`config.mk`:
```
export PLATFORM = asap7
export DESIGN_NAME = battleship_board
export DESIGN_NICKNAME = d
export VERILOG_FILES = /design/src/rtl/battleship_pkg.sv /design/src/rtl/board_mem.sv /design/src/rtl/battleship_board.sv
export SDC_FILE = /design/constraint.sdc
export NUM_CORES = 1
export LEC_CHECK = 0
export BUFFER_PORTS_ARGS = -buffer_cell BUFx2_ASAP7_75t_R
export CORE_AREA = 2.5 2.5 26.2 26.4
export CORNER = BC
export DETAILED_ROUTE_END_ITERATION = 10
export DIE_AREA = 0 0 28.7 28.9
export GPL_ROUTABILITY_DRIVEN = 0
export PLACE_DENSITY = 0.73
export SETUP_SLACK_MARGIN = 5.0
export SYNTH_ARGS = -nofsm -noshare
export SYNTH_HDL_FRONTEND = slang
export SYNTH_SLANG_ARGS = --single-unit
```
`constraint.sdc`:
```
# times in ps, capacitances in fF
create_clock -name clk -period 720 [get_ports clk]
set_input_delay 72 -clock clk [delete_from_list [all_inputs] [get_ports clk]]
set_output_delay 72 -clock clk [all_outputs]
set_load 1 [all_outputs]
```
`src/rtl/battleship_pkg.sv`:
```
// Shared definitions for the battleship board: cell encoding, board size, FSM states.
// Latency: n/a (types and constants only).
// Backpressure: n/a.
package battleship_pkg;

  localparam int NUM_CELLS = 100;
  localparam int CELL_W    = 2;

  localparam logic [CELL_W-1:0] CELL_EMPTY = 2'd0;
  localparam logic [CELL_W-1:0] CELL_SHIP  = 2'd1;
  localparam logic [CELL_W-1:0] CELL_HIT   = 2'd2;
  localparam logic [CELL_W-1:0] CELL_MISS  = 2'd3;

  // CLEAR sweeps the board to EMPTY; READY services game writes.
  typedef enum logic {
    ST_CLEAR = 1'b0,
    ST_READY = 1'b1
  } board_state_e;

endpackage

```
`src/rtl/board_mem.sv`:
```
// Simple dual-port cell RAM: one synchronous write port, one synchronous read-first read port.
// Latency: read address sampled at edge N, data valid after edge N; write lands at the same edge.
// Backpressure: none, accepts a read and a write every cycle; contents are not reset.
module board_mem
  import battleship_pkg::*;
#(
  parameter int DEPTH = 128,
  parameter int MAW   = 7
) (
  input  logic              clk,
  input  logic              we_i,
  input  logic [MAW-1:0]    waddr_i,
  input  logic [CELL_W-1:0] wdata_i,
  input  logic [MAW-1:0]    raddr_i,
  output logic [CELL_W-1:0] rdata_o
);

  logic [CELL_W-1:0] mem_q [DEPTH];

  // Read-first: a same-edge write is not visible to the read issued at that edge.
  always_ff @(posedge clk) begin
    if (we_i) begin
      mem_q[waddr_i] <= wdata_i;
    end
    rdata_o <= mem_q[raddr_i];
  end

endmodule

```
`src/rtl/battleship_board.sv`:
```
// One player's 10x10 board: cursor/display reads, read-modify-write cell updates, live SHIP/HIT counts.
// Latency: reads 1 cycle; a write sampled at edge N commits (cell and counters) at edge N+1.
// Backpressure: none; writes are dropped while clearing (ready=0) or when out of range.
module battleship_board
  import battleship_pkg::*;
#(
  parameter int CELLS = NUM_CELLS,
  parameter int AW    = 8
) (
  input  logic              clk,
  input  logic              reset_n,
  input  logic              new_game,
  input  logic [AW-1:0]     cursor,
  output logic [CELL_W-1:0] rd_data,
  input  logic [AW-1:0]     wr_addr,
  input  logic              wr_en,
  input  logic [CELL_W-1:0] wr_val,
  input  logic [6:0]        disp_addr,
  output logic [CELL_W-1:0] disp_data,
  input  logic              placement_done,
  output logic              ready,
  output logic [6:0]        ship_cnt,
  output logic [6:0]        hit_cnt,
  output logic              all_sunk
);

  localparam logic [AW-1:0] CELLS_A = AW'(CELLS);
  localparam logic [6:0]    CELLS_7 = 7'(CELLS);
  localparam logic [6:0]    LAST_7  = 7'(CELLS - 1);

  board_state_e state_q, state_d;
  logic [6:0]   clr_ptr_q, clr_ptr_d;
  logic         sweep_we;

  logic              s1_vld_q;
  logic [6:0]        s1_addr_q;
  logic [CELL_W-1:0] s1_val_q;
  logic              s1_fwd_q;
  logic [CELL_W-1:0] s1_fwd_val_q;
  logic              wr_take;
  logic [CELL_W-1:0] old_val;

  logic              mem_we;
  logic [6:0]        mem_waddr;
  logic [CELL_W-1:0] mem_wdata;
  logic [CELL_W-1:0] cur_rdata, disp_rdata, rmw_rdata;

  logic              rd_ok_q, disp_ok_q;
  logic [6:0]        ship_q, ship_d, hit_q, hit_d;
  logic              all_sunk_q, all_sunk_d;

  // FSM state register and clear pointer.
  always_ff @(posedge clk or negedge reset_n) begin
    if (!reset_n) begin
      state_q   <= ST_CLEAR;
      clr_ptr_q <= '0;
    end else begin
      state_q   <= state_d;
      clr_ptr_q <= clr_ptr_d;
    end
  end

  // Next state: new_game always restarts the sweep; sweep ends after the last cell.
  always_comb begin
    state_d   = state_q;
    clr_ptr_d = clr_ptr_q;
    if (new_game) begin
      state_d   = ST_CLEAR;
      clr_ptr_d = '0;
    end else if (state_q == ST_CLEAR) begin
      if (clr_ptr_q == LAST_7) begin
        state_d   = ST_READY;
        clr_ptr_d = '0;
      end else begin
        clr_ptr_d = clr_ptr_q + 7'd1;
      end
    end
  end

  // FSM outputs: sweep owns the write port while clearing.
  always_comb begin
    sweep_we = (state_q == ST_CLEAR);
    ready    = (state_q == ST_READY);
  end

  // Stage 0 acceptance; a write committing this edge to the same cell is the true old value.
  assign wr_take = ready && wr_en && (wr_addr < CELLS_A) && !new_game;
  assign old_val = s1_fwd_q ? s1_fwd_val_q : rmw_rdata;

  // Write pipeline register (stage 1) with forwarding capture.
  always_ff @(posedge clk or negedge reset_n) begin
    if (!reset_n) begin
      s1_vld_q     <= 1'b0;
      s1_addr_q    <= '0;
      s1_val_q     <= CELL_EMPTY;
      s1_fwd_q     <= 1'b0;
      s1_fwd_val_q <= CELL_EMPTY;
    end else begin
      s1_vld_q <= wr_take;
      if (wr_take) begin
        s1_addr_q    <= wr_addr[6:0];
        s1_val_q     <= wr_val;
        s1_fwd_q     <= s1_vld_q && (s1_addr_q == wr_addr[6:0]);
        s1_fwd_val_q <= s1_val_q;
      end
    end
  end

  // Shared write port: sweep writes EMPTY, otherwise stage 1 commits unless new_game discards it.
  always_comb begin
    mem_we    = sweep_we || (s1_vld_q && !new_game);
    mem_waddr = sweep_we ? clr_ptr_q : s1_addr_q;
    mem_wdata = sweep_we ? CELL_EMPTY : s1_val_q;
  end

  board_mem u_mem_cursor (
    .clk(clk), .we_i(mem_we), .waddr_i(mem_waddr), .wdata_i(mem_wdata),
    .raddr_i(cursor[6:0]), .rdata_o(cur_rdata)
  );

  board_mem u_mem_disp (
    .clk(clk), .we_i(mem_we), .waddr_i(mem_waddr), .wdata_i(mem_wdata),
    .raddr_i(disp_addr), .rdata_o(disp_rdata)
  );

  board_mem u_mem_rmw (
    .clk(clk), .we_i(mem_we), .waddr_i(mem_waddr), .wdata_i(mem_wdata),
    .raddr_i(wr_addr[6:0]), .rdata_o(rmw_rdata)
  );

  // Counter update from the committing write's old/new values; new_game zeroes them.
  always_comb begin
    ship_d     = ship_q;
    hit_d      = hit_q;
    all_sunk_d = placement_done && ready && (ship_q == 7'd0) && (hit_q != 7'd0);
    if (new_game) begin
      ship_d = '0;
      hit_d  = '0;
    end else if (s1_vld_q) begin
      ship_d = ship_q + {6'd0, s1_val_q == CELL_SHIP} - {6'd0, old_val == CELL_SHIP};
      hit_d  = hit_q  + {6'd0, s1_val_q == CELL_HIT}  - {6'd0, old_val == CELL_HIT};
    end
  end

  // Counters, all_sunk, and read-valid qualifiers (blank reads while clearing or out of range).
  always_ff @(posedge clk or negedge reset_n) begin
    if (!reset_n) begin
      ship_q     <= '0;
      hit_q      <= '0;
      all_sunk_q <= 1'b0;
      rd_ok_q    <= 1'b0;
      disp_ok_q  <= 1'b0;
    end else begin
      ship_q     <= ship_d;
      hit_q      <= hit_d;
      all_sunk_q <= all_sunk_d;
      rd_ok_q    <= ready && (cursor < CELLS_A);
      disp_ok_q  <= ready && (disp_addr < CELLS_7);
    end
  end

  assign rd_data   = rd_ok_q   ? cur_rdata  : CELL_EMPTY;
  assign disp_data = disp_ok_q ? disp_rdata : CELL_EMPTY;
  assign ship_cnt  = ship_q;
  assign hit_cnt   = hit_q;
  assign all_sunk  = all_sunk_q;

endmodule

```
# == Word level (Yosys, flattened, before mapping) ==
# Memory sizes are Yosys's and may differ from the RTL's. A register that Yosys moved wholly into a read port is not among the register bits.
# Index checks and enable logic that the tools add are counted.
# classes
addsub,5
order_cmp,3
n_eq_ne,7
muxes,17
bitwise_logic,1
reduce_logical,15
# op_table
op,count
2-to-1 mux 7 bit,8
less-than comparator 8 x 7 -> 1 bit (second input constant),2
adder 7 x 1 -> 7 bit,2
subtractor 7 x 1 -> 7 bit,2
logical AND 1 bit,10
2-to-1 mux 2 bit,4
adder 7 x 1 -> 7 bit (second input constant),1
equality test 7 bit,1
equality test 7 bit (second input constant),1
zero test 7 bit,1
less-than comparator 7 bit (second input constant),1
nonzero test 7 bit,1
2-to-1 mux 1 bit,5
equality test 2 x 1 -> 1 bit (second input constant),2
equality test 2 bit (second input constant),2
!= test 2 bit (second input constant),1
nonzero test 2 bit,1
zero test 1 bit,1
logical OR 1 bit,1
inverter 1 bit,1
# word_totals
register_bits,38
mem_bits_rw,768
input_bits,30
output_inout_bits,20
elab_cells,63
n_memories,3
# memory_table
name,words,word_bits,rd,rd_clocked_by_memory_dff,write_ports,line,rtl
u_mem_cursor.mem_q,128,2,1,1,1,board_mem.sv:18,logic [CELL_W-1:0] mem_q [DEPTH];
u_mem_disp.mem_q,128,2,1,1,1,board_mem.sv:18,
u_mem_rmw.mem_q,128,2,1,1,1,board_mem.sv:18,

# == Logic depth before layout (Yosys ltp) ==
# Gate-level depths: netlist of the first run.
# logic_depth
word_depth,5
mapped_depth,12
depth_no_buf,12

# == Modules after synthesis ==
# Synthesis of the first run repeated with hierarchy kept, for this count alone.
# unflattened
hier_cells,4785
hier_area_um2,593.537
# by_module_without_submodules
module,instances,cells_per_inst,area_per_inst_um2,seq_area_each_um2
board_mem,3,1497,185.210,75.233
battleship_board,1,294,37.908,14.405

# == Worst setup path before layout of the first run ==
# No wires, ideal clock.
# synth_timing
path_kind,reg2reg
start,reg s1_val_q[0]
end,"reg hit_q[6], in the netlist hit_cnt[6]"
setup_ps,14.9
arrival_ps,267.3
t_required_ps,705.1
slack_ps,437.8
stages_incl_launch_ff,13
n_path_buf,1
period_less_slack_ps,282.2
cell_sequence,DFFASRHQNx1 INVx1 OR2x2 BUFx2 XOR2x2 OR2x2 FAx1 INVx1 OR4x1 OR3x1 OA21x2 OAI21x1 AND3x1
# synth_between
elab_chain_cells,5
# synth_rtl
item,line,rtl
"start, declared",battleship_board.sv:37,logic [CELL_W-1:0] s1_val_q;
"start signal, assigned",battleship_board.sv:102,s1_val_q <= wr_val;
equality test 2 bit,battleship_board.sv:141,"hit_d = hit_q + {6'd0, s1_val_q == CELL_HIT} - {6'd0, old_val == CELL_HIT};"
adder 7 x 1 -> 7 bit,battleship_board.sv:141,
subtractor 7 x 1 -> 7 bit,battleship_board.sv:141,
2-to-1 mux 7 bit,battleship_board.sv:139,end else if (s1_vld_q) begin
2-to-1 mux 7 bit,battleship_board.sv:136,if (new_game) begin
"end signal, assigned",battleship_board.sv:155,hit_q <= hit_d;
"end, declared",battleship_board.sv:49,"logic [6:0] ship_q, ship_d, hit_q, hit_d;"
# Every way passes these cells. The select of a mux whose other input is x is not followed.
# A chain may end at the register's enable or synchronous reset.

# == Final worst setup path of the first run ==
# layout_timing
start,"reg state_q, in the netlist ready"
end,mem u_mem_rmw.mem_q[78][1]
# layout_between
elab_chain_cells,4
word_cells_on_any_way,6
classes_between,mux: 4; bitwise: 1; reduce/logical: 1
# layout_rtl
item,line,rtl
"start, declared",battleship_board.sv:31,"board_state_e state_q, state_d;"
"start signal, assigned",battleship_board.sv:58,state_q <= state_d;
inverter 1 bit,battleship_board.sv:82,sweep_we = (state_q == ST_CLEAR);
logical OR 1 bit,battleship_board.sv:111,mem_we = sweep_we || (s1_vld_q && !new_game);
2-to-1 mux 1 bit,board_mem.sv:22,if (we_i) begin
2-to-1 mux 1 bit (not written as such),board_mem.sv:23,mem_q[waddr_i] <= wdata_i;
"end, declared",board_mem.sv:18,
# Parallel ways exist; a longest one is shown, timed or not.

==> impl_metrics.tcl, run 1 <==
set metrics [dict create \
    worst_hold_path_cell_count 2 \
    reg2reg_slack_ps 279 \
    first_global_vias 21000 \
    cts.path.max_buffers 3 \
    m3WireLength_mm 3.912 \
    clock_tree.root_cell "BUFx8_ASAP7_75t_R" \
    start_kind "flop" \
    post_route_cells_drive_above_1_share_pct 31.18 \
    synth_warnings 1 \
    routedLengthm2_mm 2.919 \
    ctsResizeCount 0 \
    die_w_microns 28.70 \
    setup_viol 0 \
    area_growth_from_synthesis_to_layout_pct 0.9704 \
    crit_path_frequent_cell "AO21x1_ASAP7_75t_R" \
    grt_pass1_wl_mm 12.21 \
    sort_of_element_at_the_end_of_the_critical_path "flop" \
    grt_max_degree 130 \
    grt_usage_pct 11.58 \
    worst_skew_pair.late_latency_ps 72 \
    dieArea_sq_um 829.4 \
    syn-instance-count 2658 \
    num_io_pins 50 \
    netlist-cell-type-count 40 \
    timing.critical_path.cells "INVx1 -> AND4x1 -> AO21x1 -> AND3x1 -> AND2x2 -> NOR2x1 -> AO21x1" \
    timing_hold_violations_final 0 \
    synth.avg_cell_area_sq_um 0.1147 \
    max_freq_ghz 2.267 \
    dp_cells 2720 \
    status "complete, no violations" \
    cts_num_sinks 300 \
    timing.setup.tns_ps 0 \
    synthesized_flop_and_latch_total 300 \
    instances_no_fill 2749 \
    drt_iter0_markers 749 \
    seq_area_frac_synth_pct 29.78 \
    fp.dieH_microns 28.90 \
    tritoncts.num_buffers 18 \
    buffer_ports.inserted 49 \
    number_of_diodes_added_for_antenna_fixing 0 \
    worst_slew_margin_rel_pct 17.75 \
    cts_setup_buffers 0 \
    dominantRegCellSynth "DFFHQNx1_ASAP7_75t_R" \
    critical_path.max_fanout 36 \
    initial_utilization_pct 54.89 \
    cts.htree.levels 1 \
    detailed_route_vias_per_instance 8.984 \
    cp_data_arrival_time_ps 504 \
    cpPeakStageDelay_ps 116 \
    detailedRoute.firstPassIterationCount 4 \
    netlist_area_sq_um 304.9 \
    crit_required_ps 783 \
    wl_m4_mm 1.306 \
    wirelength_mm 8.405 \
    fp.coreArea_sq_um 555.6 \
    report.final.slew_viol_count 0 \
    final_antenna_net_count 0 \
    finalNetCount 2598 \
    worstHoldPathType "primary input to flop" \
    maxCapViolations 0 \
    total_power_w 0.001362 \
    timing.clock.skew_ps 9.694 \
    route.detailed.drc 0 \
    worst_r2r_path_depth 7 \
    detailedPlacementHpwl_mm 5.450 \
    num_rows 87 \
    least_margin_pin_slew_ps 263.2 \
    route.detailed.wl_per_inst_microns 3.057 \
    asr_flop_ratio_synth_pct 12.67 \
    layout_worst_path_cycle_share_pct 61.26 \
    detailroute.via_count 24700 \
    cts-hold-fix-buffers 0 \
    worstSetupPathType "flop to flop" \
    cts_tree "built" \
    p_per_area_mw_per_mm2 4425 \
    leakage_component_of_the_power_nw 206.6 \
    globalRoute.totalOverflow 0 \
    period_needed_ps 441.1 \
    clk_transition_reported_paths_ps 15 \
    slowest_stage_cell_crit_path "AND3x1_ASAP7_75t_R" \
    vdd_drop_max_mv 2.289 \
    setup_repair_after_global_routing_missed_its_margin "no" \
]
flip-flops by register name, summed over array words and instances, names as in the netlist, 2 cells and up:
signal / cells
s1_fwd_val_q: 2
u_mem_rmw.rdata_o: 2
ship_cnt: 7
clr_ptr_q: 7
s1_val_q: 2
u_mem_disp.mem_q: 98
u_mem_rmw.mem_q: 158
u_mem_cursor.rdata_o: 2
s1_addr_q: 7
u_mem_disp.rdata_o: 2
hit_cnt: 7
report_power, final:
part / switching (W) / total, W / internal, W / leakage [nW]
Combinational: 0.000125 / 0.000226 / 0.000101 / 160
Clock: 0.000232 / 0.000515 / 0.000283 / 7.27
Sequential: 0.0000128 / 0.000622 / 0.000609 / 39.5
Total: 0.000370 / 0.00136 / 0.000992 / 207
layout make-up:
class	count	area, sq um
tie	38	1.662
sequential	300	90.80
multi-input combinational	1939	188.9
fill	2960	247.7
clock inverter	3	0.2041
timing repair buffer	60	4.884
inverter	209	9.215
clock buffer	26	7.203
tap	174	5.074
metal layers:
| layer | vias up | global-route usage (%) | part of all wire [%] |
|---|---|---|---|
| M2 | 13380 | 26.98 | 35 |
| M1 | 8930 | - | - |
| M4 | 184 | 3.904 | 16 |
| M3 | 2197 | 22.85 | 47 |
| M6 | 0 | 0 | 0.036 |
| M5 | 4 | 2.536 | 3.1 |
| M7 | - | 0 | 0 |
cells in the mapped netlist, drive strengths merged (2+ instances only):
cell type	number	share of area, %
INV	209	3.0
NAND2	428	12
XNOR2	9	0.47
AO21	310	8.9
DFFASRHQN	38	4.7
OR3	42	1.2
NOR2	201	5.8
OA33	6	0.29
AOI22	16	0.77
AND4	10	0.33
OA221	3	0.23
OR4	27	0.90
OA22	3	0.14
AOI21	19	0.73
FA	2	0.13
DFFHQN	262	25
AND3	105	3.0
XOR2	8	0.42
OA21	180	6.0
OR2	7	0.20
AND2	187	5.4
OR5	17	0.65
AO221	24	1.1
OAI21	14	0.54
OA211	303	12
AND5	5	0.19
BUF	209	5.3
AO32	7	0.27
cell usage in the layout, fill, tap and decap left out, types with 2 or more instances in the layout:
cell type                instances
AND2x2_ASAP7_75t_R             187
AND3x1_ASAP7_75t_R             105
AND4x1_ASAP7_75t_R              10
AND5x1_ASAP7_75t_R               5
AO21x1_ASAP7_75t_R             310
AO221x1_ASAP7_75t_R             24
AO32x1_ASAP7_75t_R               7
AOI21x1_ASAP7_75t_R             19
AOI22x1_ASAP7_75t_R             16
BUFx12_ASAP7_75t_R               3
BUFx16f_ASAP7_75t_R             16
BUFx2_ASAP7_75t_R               46
BUFx3_ASAP7_75t_R                8
BUFx4f_ASAP7_75t_R               2
BUFx6f_ASAP7_75t_R               5
BUFx8_ASAP7_75t_R                4
DFFASRHQNx1_ASAP7_75t_R         38
DFFHQNx1_ASAP7_75t_R           262
FAx1_ASAP7_75t_R                 2
INVx1_ASAP7_75t_R              205
INVx2_ASAP7_75t_R                4
INVx3_ASAP7_75t_R                3
NAND2x1_ASAP7_75t_R            428
NOR2x1_ASAP7_75t_R             199
NOR2x2_ASAP7_75t_R               2
OA211x2_ASAP7_75t_R            303
OA21x2_ASAP7_75t_R             180
OA221x2_ASAP7_75t_R              3
OA22x2_ASAP7_75t_R               3
OA33x2_ASAP7_75t_R               6
OAI21x1_ASAP7_75t_R             14
OR2x2_ASAP7_75t_R                7
OR3x1_ASAP7_75t_R               42
OR4x1_ASAP7_75t_R               27
OR5x1_ASAP7_75t_R               17
TIEHIx1_ASAP7_75t_R             38
XNOR2x2_ASAP7_75t_R              9
XOR2x2_ASAP7_75t_R               8
critical path, delay by kind of cell (launching register included):
kind / cells / cell delay [ps]
AOI/OAI and AO/OA: 2 / 33
buffers and inverters: 1 / 78
DFF: 1 / 99
and+or+nand+nor: 4 / 204
final timing paths:
kind / startpoint / end
worst max-delay path: ready / u_mem_rmw.mem_q[78][1]
worst min-delay path: wr_val[1] / s1_val_q[1]
max in group asynchronous: reset_n / s1_addr_q[3]
min in group asynchronous: reset_n / ship_cnt[2]
worst min register to register: clr_ptr_q[4] / clr_ptr_q[4]
worst max register to register: ready / u_mem_rmw.mem_q[78][1]
metrics by stage:
step	util, %	setup WS (ps)	instance area (sq um)	hold WS (ps)
2_1_floorplan	-	437.8	306.6	41.54
3_3_place_gp	54.09	296.6	300.5	44.71
3_5_place_dp	54.09	290.9	300.5	46.15
4_1_cts	55.42	292.7	307.9	11.94
5_1_grt	55.42	268.9	307.9	11.59
6_report	55.42	278.9	307.9	13.75
cells by family (layout without fill, tap and decap cells):
family | count (synthesis) | count (layout) | synth area share [%]
XOR/XNOR | 17 | 17 | 0.8941
adder cells (fa/ha/maj) | 2 | 2 | 0.1339
buffers and inverters | 418 | 298 | 8.315
AND/OR/NAND/NOR | 1030 | 1030 | 29.96
flip-flops | 300 | 300 | 29.78
other | 1 | 38 | 0.01434
AO/OA/AOI/OAI | 890 | 890 | 30.91
Power figures use the tool's default switching activity.
==> run 2, diff against run 1 <==
--- a/config.mk
+++ b/config.mk
@@ -5,13 +5,14 @@
 export SDC_FILE = /design/constraint.sdc
 export NUM_CORES = 1
 export LEC_CHECK = 0
+export ABC_AREA = 1
 export BUFFER_PORTS_ARGS = -buffer_cell BUFx2_ASAP7_75t_R
-export CORE_AREA = 2.5 2.5 26.2 26.4
+export CORE_AREA = 2.5 2.5 27.3 27.5
 export CORNER = BC
 export DETAILED_ROUTE_END_ITERATION = 10
-export DIE_AREA = 0 0 28.7 28.9
+export DIE_AREA = 0 0 29.8 30
 export GPL_ROUTABILITY_DRIVEN = 0
-export PLACE_DENSITY = 0.73
+export PLACE_DENSITY = 0.76
 export SETUP_SLACK_MARGIN = 5.0
 export SYNTH_ARGS = -nofsm -noshare
 export SYNTH_HDL_FRONTEND = slang
==> constraint.sdc (replaced) <==
# times in ps, capacitances in fF
create_clock -name clk -period 370 [get_ports clk]
set_input_delay 37 -clock clk [delete_from_list [all_inputs] [get_ports clk]]
set_output_delay 37 -clock clk [all_outputs]
set_load 1 [all_outputs]
==> impl_metrics.tcl, run 2 <==
set metrics [dict create \
    yosys.cell_count.top_type "AO21x1_ASAP7_75t_R" \
    clock_tree.root_cell "BUFx8_ASAP7_75t_R" \
    seqPwrFrac_pct 43.8 \
    ctsResizeCount 0 \
    synth_warnings 1 \
    post_placement_worst_setup_slack_ps 72.34 \
    n_fill_cell 3095 \
    timing_hold_violations_final 0 \
    synthesized_flop_and_latch_total 300 \
    timing.rr.start "ready" \
    num_rows 91 \
    finalNetCount 2891 \
    dominantRegCellSynth "DFFHQNx1_ASAP7_75t_R" \
    route.detailed.wl_per_inst_microns 2.950 \
    m3WireLength_mm 4.464 \
    area_growth_from_synthesis_to_layout_pct 2.926 \
    worstPathBufferInverterCount 1 \
    vdd_drop_max_mv 4.384 \
    drt_iter0_markers 437 \
    fp.dieH_microns 30 \
    status "complete, no violations" \
    timing.critical_path.cells "BUFx3 -> OA21x2 -> NOR2x1 -> NAND2x2 -> NOR2x1 -> NOR2x1 -> AO21x1" \
    setup_viol 0 \
    tritoncts.num_buffers 18 \
    dieArea_sq_um 894.0 \
    route.detailed.drc 0 \
    netlist-cell-type-count 44 \
    seq_area_frac_synth_pct 27.20 \
    synth_top_cell_by_area "DFFHQNx1_ASAP7_75t_R" \
    largestRegisters "u_mem_rmw.mem_q: 158 flops, u_mem_disp.mem_q: 98 flops" \
    detailedPlacementHpwl_mm 6.055 \
    wl_m4_mm 1.313 \
    timing.setup.tns_ps 0 \
    detailroute.via_count 25950 \
    cpPeakStageDelay_ps 67 \
    cts.path.max_buffers 3 \
    initial_utilization_pct 54.93 \
    largest-register "u_mem_rmw.mem_q" \
    syn-instance-count 2873 \
    worst_hold_path_cell_count 4 \
    wirelength_mm 9.005 \
    globalRoute.totalOverflow 0 \
    post_route_cells_drive_above_1_share_pct 17.42 \
    cts.htree.levels 1 \
    detailed_route_vias_per_instance 8.501 \
    maxCapViolations 0 \
    max_freq_ghz 3.263 \
    net-switching-power_w 0.0009625 \
    grt_pass1_wl_mm 13.32 \
    asr_flop_ratio_synth_pct 12.67 \
    netlist_area_sq_um 333.8 \
    worst_flop_to_flop_path_endpoint "u_mem_rmw.mem_q[62][1]" \
    worstHoldPathType "primary input to flop" \
    setup_slack_ps 63.51 \
    detailedRoute.firstPassIterationCount 4 \
    leakage_component_of_the_power_nw 197.8 \
    mostFrequentLayoutCells "AO21x1_ASAP7_75t_R, NOR2x1_ASAP7_75t_R, NAND2x1_ASAP7_75t_R" \
    p_comb_share_pct 23.6 \
    start_kind "flop" \
    buffer_ports.inserted 49 \
    final_antenna_net_count 0 \
    mostFrequentLayoutCell "AO21x1_ASAP7_75t_R" \
    critPathTopFamily "simple AND/OR/NAND/NOR gates" \
    critical_path.max_fanout 16 \
    worst_slew_margin_rel_pct 12.35 \
    first_global_vias 22850 \
    largest_register_ffs 158 \
    worst_hold_path.endpoint "rd_ok_q" \
    netSwitchingFraction_pct 31.87 \
    synth.avg_cell_area_sq_um 0.1162 \
    setup_repair_after_global_routing_missed_its_margin "no" \
    timing.clock.skew_ps 8.953 \
    crit_required_ps 429 \
    cts-hold-fix-buffers 20 \
    grt_max_degree 73 \
    least_margin_pin_slew_ps 280.5 \
    footprint_of_the_flip_flops_and_latches_sq_um 90.80 \
    slowest_stage_cell_crit_path "DFFASRHQNx1_ASAP7_75t_R" \
    layout_worst_path_cycle_share_pct 82.83 \
    fp.coreArea_sq_um 607.7 \
    num_io_pins 50 \
    hp-start "cursor[7]" \
    routedLengthm2_mm 2.988 \
    cts_tree "built" \
    timing.critical_path.depth 7 \
    clk_transition_reported_paths_ps 16 \
    worst_skew_pair.late_latency_ps 72 \
    p_clk_share_pct 32.6 \
    total_power_w 0.003020 \
    number_of_diodes_added_for_antenna_fixing 0 \
    cp_data_arrival_time_ps 366 \
    cts_num_sinks 300 \
    worstSetupPathType "flop to flop" \
    crit_path_frequent_cell "NOR2x1_ASAP7_75t_R" \
    worst_r2r_path_depth 7 \
    multiInputGateArea_sq_um 219.1 \
    sort_of_element_at_the_end_of_the_critical_path "flop" \
    grt_usage_pct 11.70 \
    p_per_area_mw_per_mm2 8791 \
    synth.cells.most_frequent "AO21x1_ASAP7_75t_R, NOR2x1_ASAP7_75t_R, NAND2x1_ASAP7_75t_R" \
    cts_setup_buffers 0 \
    report.final.slew_viol_count 0 \
    yosys.area.top_type_share_pct 22.89 \
    synth_top_cells_by_area "DFFHQNx1_ASAP7_75t_R, AO21x1_ASAP7_75t_R, NOR2x1_ASAP7_75t_R" \
    internal_pwr_total_w 0.002057 \
    reg2reg_slack_ps 64 \
    die_w_microns 29.80 \
    period_needed_ps 306.5 \
]
[run 2: cell types whose count changed after synthesis, sizes merged, moves of 24 or more]
cell / previous run / this run
AND2: 187 / 85
NAND2: 428 / 310
OAI21: 14 / 248
AO21: 310 / 546
AND3: 105 / 10
AOI211: 1 / 30
OR3: 42 / 1
AO221: 24 / 0
OR4: 27 / 0
AOI21: 19 / 252
NOR2: 201 / 556
INV: 209 / 172
OA211: 303 / 5
OA21: 180 / 110
[run 2: how the worst max path moves through the flow]
| stage | from | end | slack [ps] |
|---|---|---|---|
| 6_report | ready | u_mem_rmw.mem_q[62][1] | 64 |
| 3_5_place_dp | ready | u_mem_rmw.mem_q[62][0] | 72 |
| 3_3_place_gp | ready | u_mem_rmw.mem_q[110][1] | 74 |
| 4_1_cts | ready | u_mem_rmw.mem_q[62][0] | 72 |
| 5_1_grt | ready | u_mem_rmw.mem_q[110][1] | 55 |
| 2_1_floorplan | s1_fwd_q | ship_cnt[6] | 103 |
[run 2: cell families (layout without fill, tap and decap cells)]
kind of cell,count (synthesis),in the layout,synth area share [%]
simple gates,975,975,26.89
compound gates,1205,1205,37.59
fa+ha+maj,2,2,0.1223
buf+inv,369,330,7.172
other cells,1,38,0.01310
flops,300,300,27.20
xor+xnor,21,21,1.009
[run 2: final cells by class]
type / count / share of cell area [%]
timing repair buffer: 126 / 3.276
clock buffer: 28 / 2.029
clock inverter: 4 / 0.08912
sequential: 300 / 26.43
inverter: 172 / 2.368
multi-input combinational: 2203 / 63.78
tap: 182 / 1.545
tie: 38 / 0.4838
[run 2: power groups by stage]
stage	sequential, W	combinational, W	clock (W)
final	0.00132	0.000712	0.000984
after CTS	0.00132	0.000702	0.000982
after floorplan	0.00135	0.000608	0
after global placement	0.00136	0.000687	0
after global routing	0.00133	0.000732	0.00102
after detailed placement	0.00136	0.000696	0
[run 2: through the flow]
| stage | cells | util, % | area [sq um] | hold slack (ps) |
|---|---|---|---|---|
| finish | 3053 | 56.54 | 343.6 | 2.993 |
| global route | 3053 | 56.54 | 343.6 | 0.7804 |
| CTS | 3053 | 56.54 | 343.6 | 0.4346 |
| detailed placement | 3001 | 55.10 | 334.8 | 43.44 |
| global placement | 3001 | 55.10 | 334.8 | 43.00 |
| floorplan | 2910 | - | 335.4 | 20.10 |
[run 2: per-layer routing]
layer  track usage [%]  part of all wire, %  up-vias
M1                   -                    -     9478
M5               2.126                  2.6        0
M3               24.51                   50     2043
M4               3.288                   15      151
M7                   0                    0        -
M6                   0                    0        0
M2               26.57                   33    14280
[run 2: worst register-to-register path, stage delays in order (launching register included)]
cell and delay, ps:
DFFASRHQNx1_ASAP7_75t_R 67, BUFx3_ASAP7_75t_R 37, OA21x2_ASAP7_75t_R 31, NOR2x1_ASAP7_75t_R 17, NAND2x2_ASAP7_75t_R 60, NOR2x1_ASAP7_75t_R 56
NOR2x1_ASAP7_75t_R 12, AO21x1_ASAP7_75t_R 13
==> run 3, diff against run 2 <==
--- a/config.mk
+++ b/config.mk
@@ -12,7 +12,7 @@
 export DETAILED_ROUTE_END_ITERATION = 10
 export DIE_AREA = 0 0 29.8 30
 export GPL_ROUTABILITY_DRIVEN = 0
-export PLACE_DENSITY = 0.76
+export PLACE_DENSITY = 0.73
 export SETUP_SLACK_MARGIN = 5.0
 export SYNTH_ARGS = -nofsm -noshare
 export SYNTH_HDL_FRONTEND = slang
==> constraint.sdc (replaced) <==
# times in ps, capacitances in fF
create_clock -name clk -period 303 [get_ports clk]
set_input_delay 30.3 -clock clk [delete_from_list [all_inputs] [get_ports clk]]
set_output_delay 30.3 -clock clk [all_outputs]
set_load 1 [all_outputs]
==> impl_metrics.tcl, run 3 (synthesis gave the netlist of run 2 again) <==
set metrics [dict create \
    initial_utilization_pct 54.93 \
    timing.clock.skew_ps 7.233 \
    detailroute.via_count 26130 \
    maxCapViolations 0 \
    routed.top_layer "M5" \
    p_clk_share_pct 32.4 \
    p_comb_share_pct 23.9 \
    slowest_stage_cell_crit_path "DFFASRHQNx1_ASAP7_75t_R" \
    detailed_route_vias_per_instance 8.479 \
    critical_path.max_fanout 14 \
    largest_register_ffs 158 \
    ctsResizeCount 0 \
    period_needed_ps 277.6 \
    net-switching-power_w 0.001199 \
    grt_max_degree 83 \
    start_kind "flop" \
    vdd_drop_max_mv 4.591 \
    cp_data_arrival_time_ps 337 \
    cts.htree.levels 1 \
    area_growth_from_synthesis_to_layout_pct 3.953 \
    n_fill_cell 3179 \
    timing_hold_violations_final 0 \
    tritoncts.num_buffers 18 \
    timing.setup.tns_ps 0 \
    mostFrequentLayoutCells "AO21x1_ASAP7_75t_R, NOR2x1_ASAP7_75t_R, NAND2x1_ASAP7_75t_R" \
    globalRoute.totalOverflow 0 \
    worst_skew_pair.late_latency_ps 71 \
    post_route_cells_drive_above_1_share_pct 18.24 \
    m3WireLength_mm 4.500 \
    buffer_ports.inserted 49 \
    num_io_pins 50 \
    num_rows 91 \
    mostFrequentLayoutCell "AO21x1_ASAP7_75t_R" \
    fp.dieH_microns 30 \
    cts_tree "built" \
    worstSetupPathType "flop to flop" \
    cts.path.max_buffers 3 \
    max_freq_ghz 3.603 \
    internal_pwr_total_w 0.002500 \
    wirelength_mm 9.069 \
    timing.critical_path.cells "BUFx3 -> INVx11 -> NOR2x2 -> INVx1 -> OA21x2 -> NOR2x1 -> NAND2x2 -> BUFx6f -> NOR2x1 -> NOR2x1 -> AO21x1" \
    placement.cell_area_sq_um 337.0 \
    route.detailed.drc 0 \
    final_antenna_net_count 0 \
    number_of_diodes_added_for_antenna_fixing 0 \
    crit_path_frequent_cell "NOR2x1_ASAP7_75t_R" \
    final_area_sq_um 347.0 \
    die_w_microns 29.80 \
    leakage_component_of_the_power_nw 201.0 \
    p_per_area_mw_per_mm2 10660 \
    report.final.slew_viol_count 0 \
    least_margin_pin_slew_ps 224.2 \
    largest-register "u_mem_rmw.mem_q" \
    route.detailed.wl_per_inst_microns 2.943 \
    detailedRoute.firstPassIterationCount 4 \
    detailedPlacementHpwl_mm 6.276 \
    setup_repair_after_global_routing_missed_its_margin "no" \
    drt_iter0_markers 437 \
    first_global_vias 22850 \
    clock_tree.root_cell "BUFx8_ASAP7_75t_R" \
    cpPeakStageDelay_ps 43 \
    layout_worst_path_cycle_share_pct 91.61 \
    dieArea_sq_um 894.0 \
    crit_required_ps 363 \
    status "complete, no violations" \
    worst_slew_margin_rel_pct 29.93 \
    largestRegisters "u_mem_rmw.mem_q: 158 flops, u_mem_disp.mem_q: 98 flops" \
    sort_of_element_at_the_end_of_the_critical_path "flop" \
    worstHoldPathType "primary input to async pin" \
    cts_num_sinks 300 \
    seqPwrFrac_pct 43.7 \
    clk_transition_reported_paths_ps 14 \
    netSwitchingFraction_pct 32.41 \
    finalNetCount 2920 \
    wl_m4_mm 1.305 \
    routedLengthm2_mm 3.070 \
    grt_usage_pct 11.75 \
    grt_pass1_wl_mm 13.34 \
    fp.coreArea_sq_um 607.7 \
    setup_viol 0 \
]
-- run 3: cell types whose count changed in the layout (fill, tap and decap cells not counted) --
cell and change:
BUFx2_ASAP7_75t_R +19, BUFx6f_ASAP7_75t_R +12, BUFx4f_ASAP7_75t_R -4, BUFx12_ASAP7_75t_R -2, BUFx24_ASAP7_75t_R +2, INVx3_ASAP7_75t_R +2
BUFx16f_ASAP7_75t_R -1, BUFx8_ASAP7_75t_R +1, CKINVDCx12_ASAP7_75t_R +1, INVx2_ASAP7_75t_R -1, INVx4_ASAP7_75t_R -1, INVx6_ASAP7_75t_R +1
-- run 3: final timing paths --
| check | startpoint | slack (ps) | depth (start not counted) | endpoint |
|---|---|---|---|---|
| worst max-delay path | ready | 25 | 11 | u_mem_rmw.mem_q[31][1] |
| worst min-delay path | reset_n | 4 | 3 | all_sunk |
| worst max register to register | ready | 25 | 11 | u_mem_rmw.mem_q[31][1] |
| worst min register to register | clr_ptr_q[6] | 42 | 1 | clr_ptr_q[6] |
| max in group asynchronous | reset_n | 268 | 3 | hit_cnt[4] |
| min in group clk | new_game | 6 | 5 | clr_ptr_q[2] |
-- run 3: power groups by stage --
| stage | Sequential [W] | Clock, W | Combinational (W) |
|---|---|---|---|
| floorplan | 0.00165 | 0 | 0.000742 |
| global placement | 0.00166 | 0 | 0.000850 |
| detailed placement | 0.00167 | 0 | 0.000857 |
| CTS | 0.00162 | 0.00120 | 0.000869 |
| global route | 0.00162 | 0.00124 | 0.000907 |
| finish | 0.00162 | 0.00120 | 0.000882 |
-- run 3: worst max-delay path: cells and delay by family (launching register included) --
kind                   cells  cell delay, ps
buffers and inverters      4              76
flip-flops                 1              43
AO/OA/AOI/OAI              2              33
AND/OR/NAND/NOR            5              95
-- run 3: per-stage QoR --
step | total power (W) | hold slack (ps) | util (%) | setup slack [ps] | cells
final | 0.003699 | 4.307 | 57.10 | 25.42 | 3082
after global routing | 0.003767 | 2.264 | 57.10 | 16.59 | 3082
after floorplan | 0.002395 | 13.40 | - | 36.48 | 2910
after CTS | 0.003685 | 0.3704 | 57.10 | 33.57 | 3082
after global placement | 0.002514 | 42.24 | 55.46 | 39.02 | 3014
after detailed placement | 0.002523 | 41.51 | 55.46 | 33.15 | 3014
-- run 3: what timing repair did --
| item | CTS | global route |
|---|---|---|
| setup endpoints to repair | 0 | 0 |
| endpoints found under the hold margin | 61 | 0 |
| setup buffers | 0 | 0 |
| hold buffers | 36 | 0 |
-- run 3: area by class of cell --
type                    instances  area, sq um  share of cell area [%]
clock buffers                  26        6.546                   1.887
clock inverters                 6       0.8019                  0.2311
inverters                     172        8.136                   2.345
multi-input cells            2203        219.1                   63.15
tie cells                      38        1.662                  0.4790
repair buffers                155        14.61                   4.210
well taps                     182        5.307                   1.529
flip-flops and latches        300        90.80                   26.17
-- run 3: metal layers --
| metal | global-route usage [%] | up-vias |
|---|---|---|
| M6 | 0 | 0 |
| M7 | 0 | - |
| M1 | - | 9536 |
| M4 | 3.139 | 150 |
| M2 | 27.06 | 14400 |
| M3 | 24.70 | 2045 |
| M5 | 1.759 | 0 |
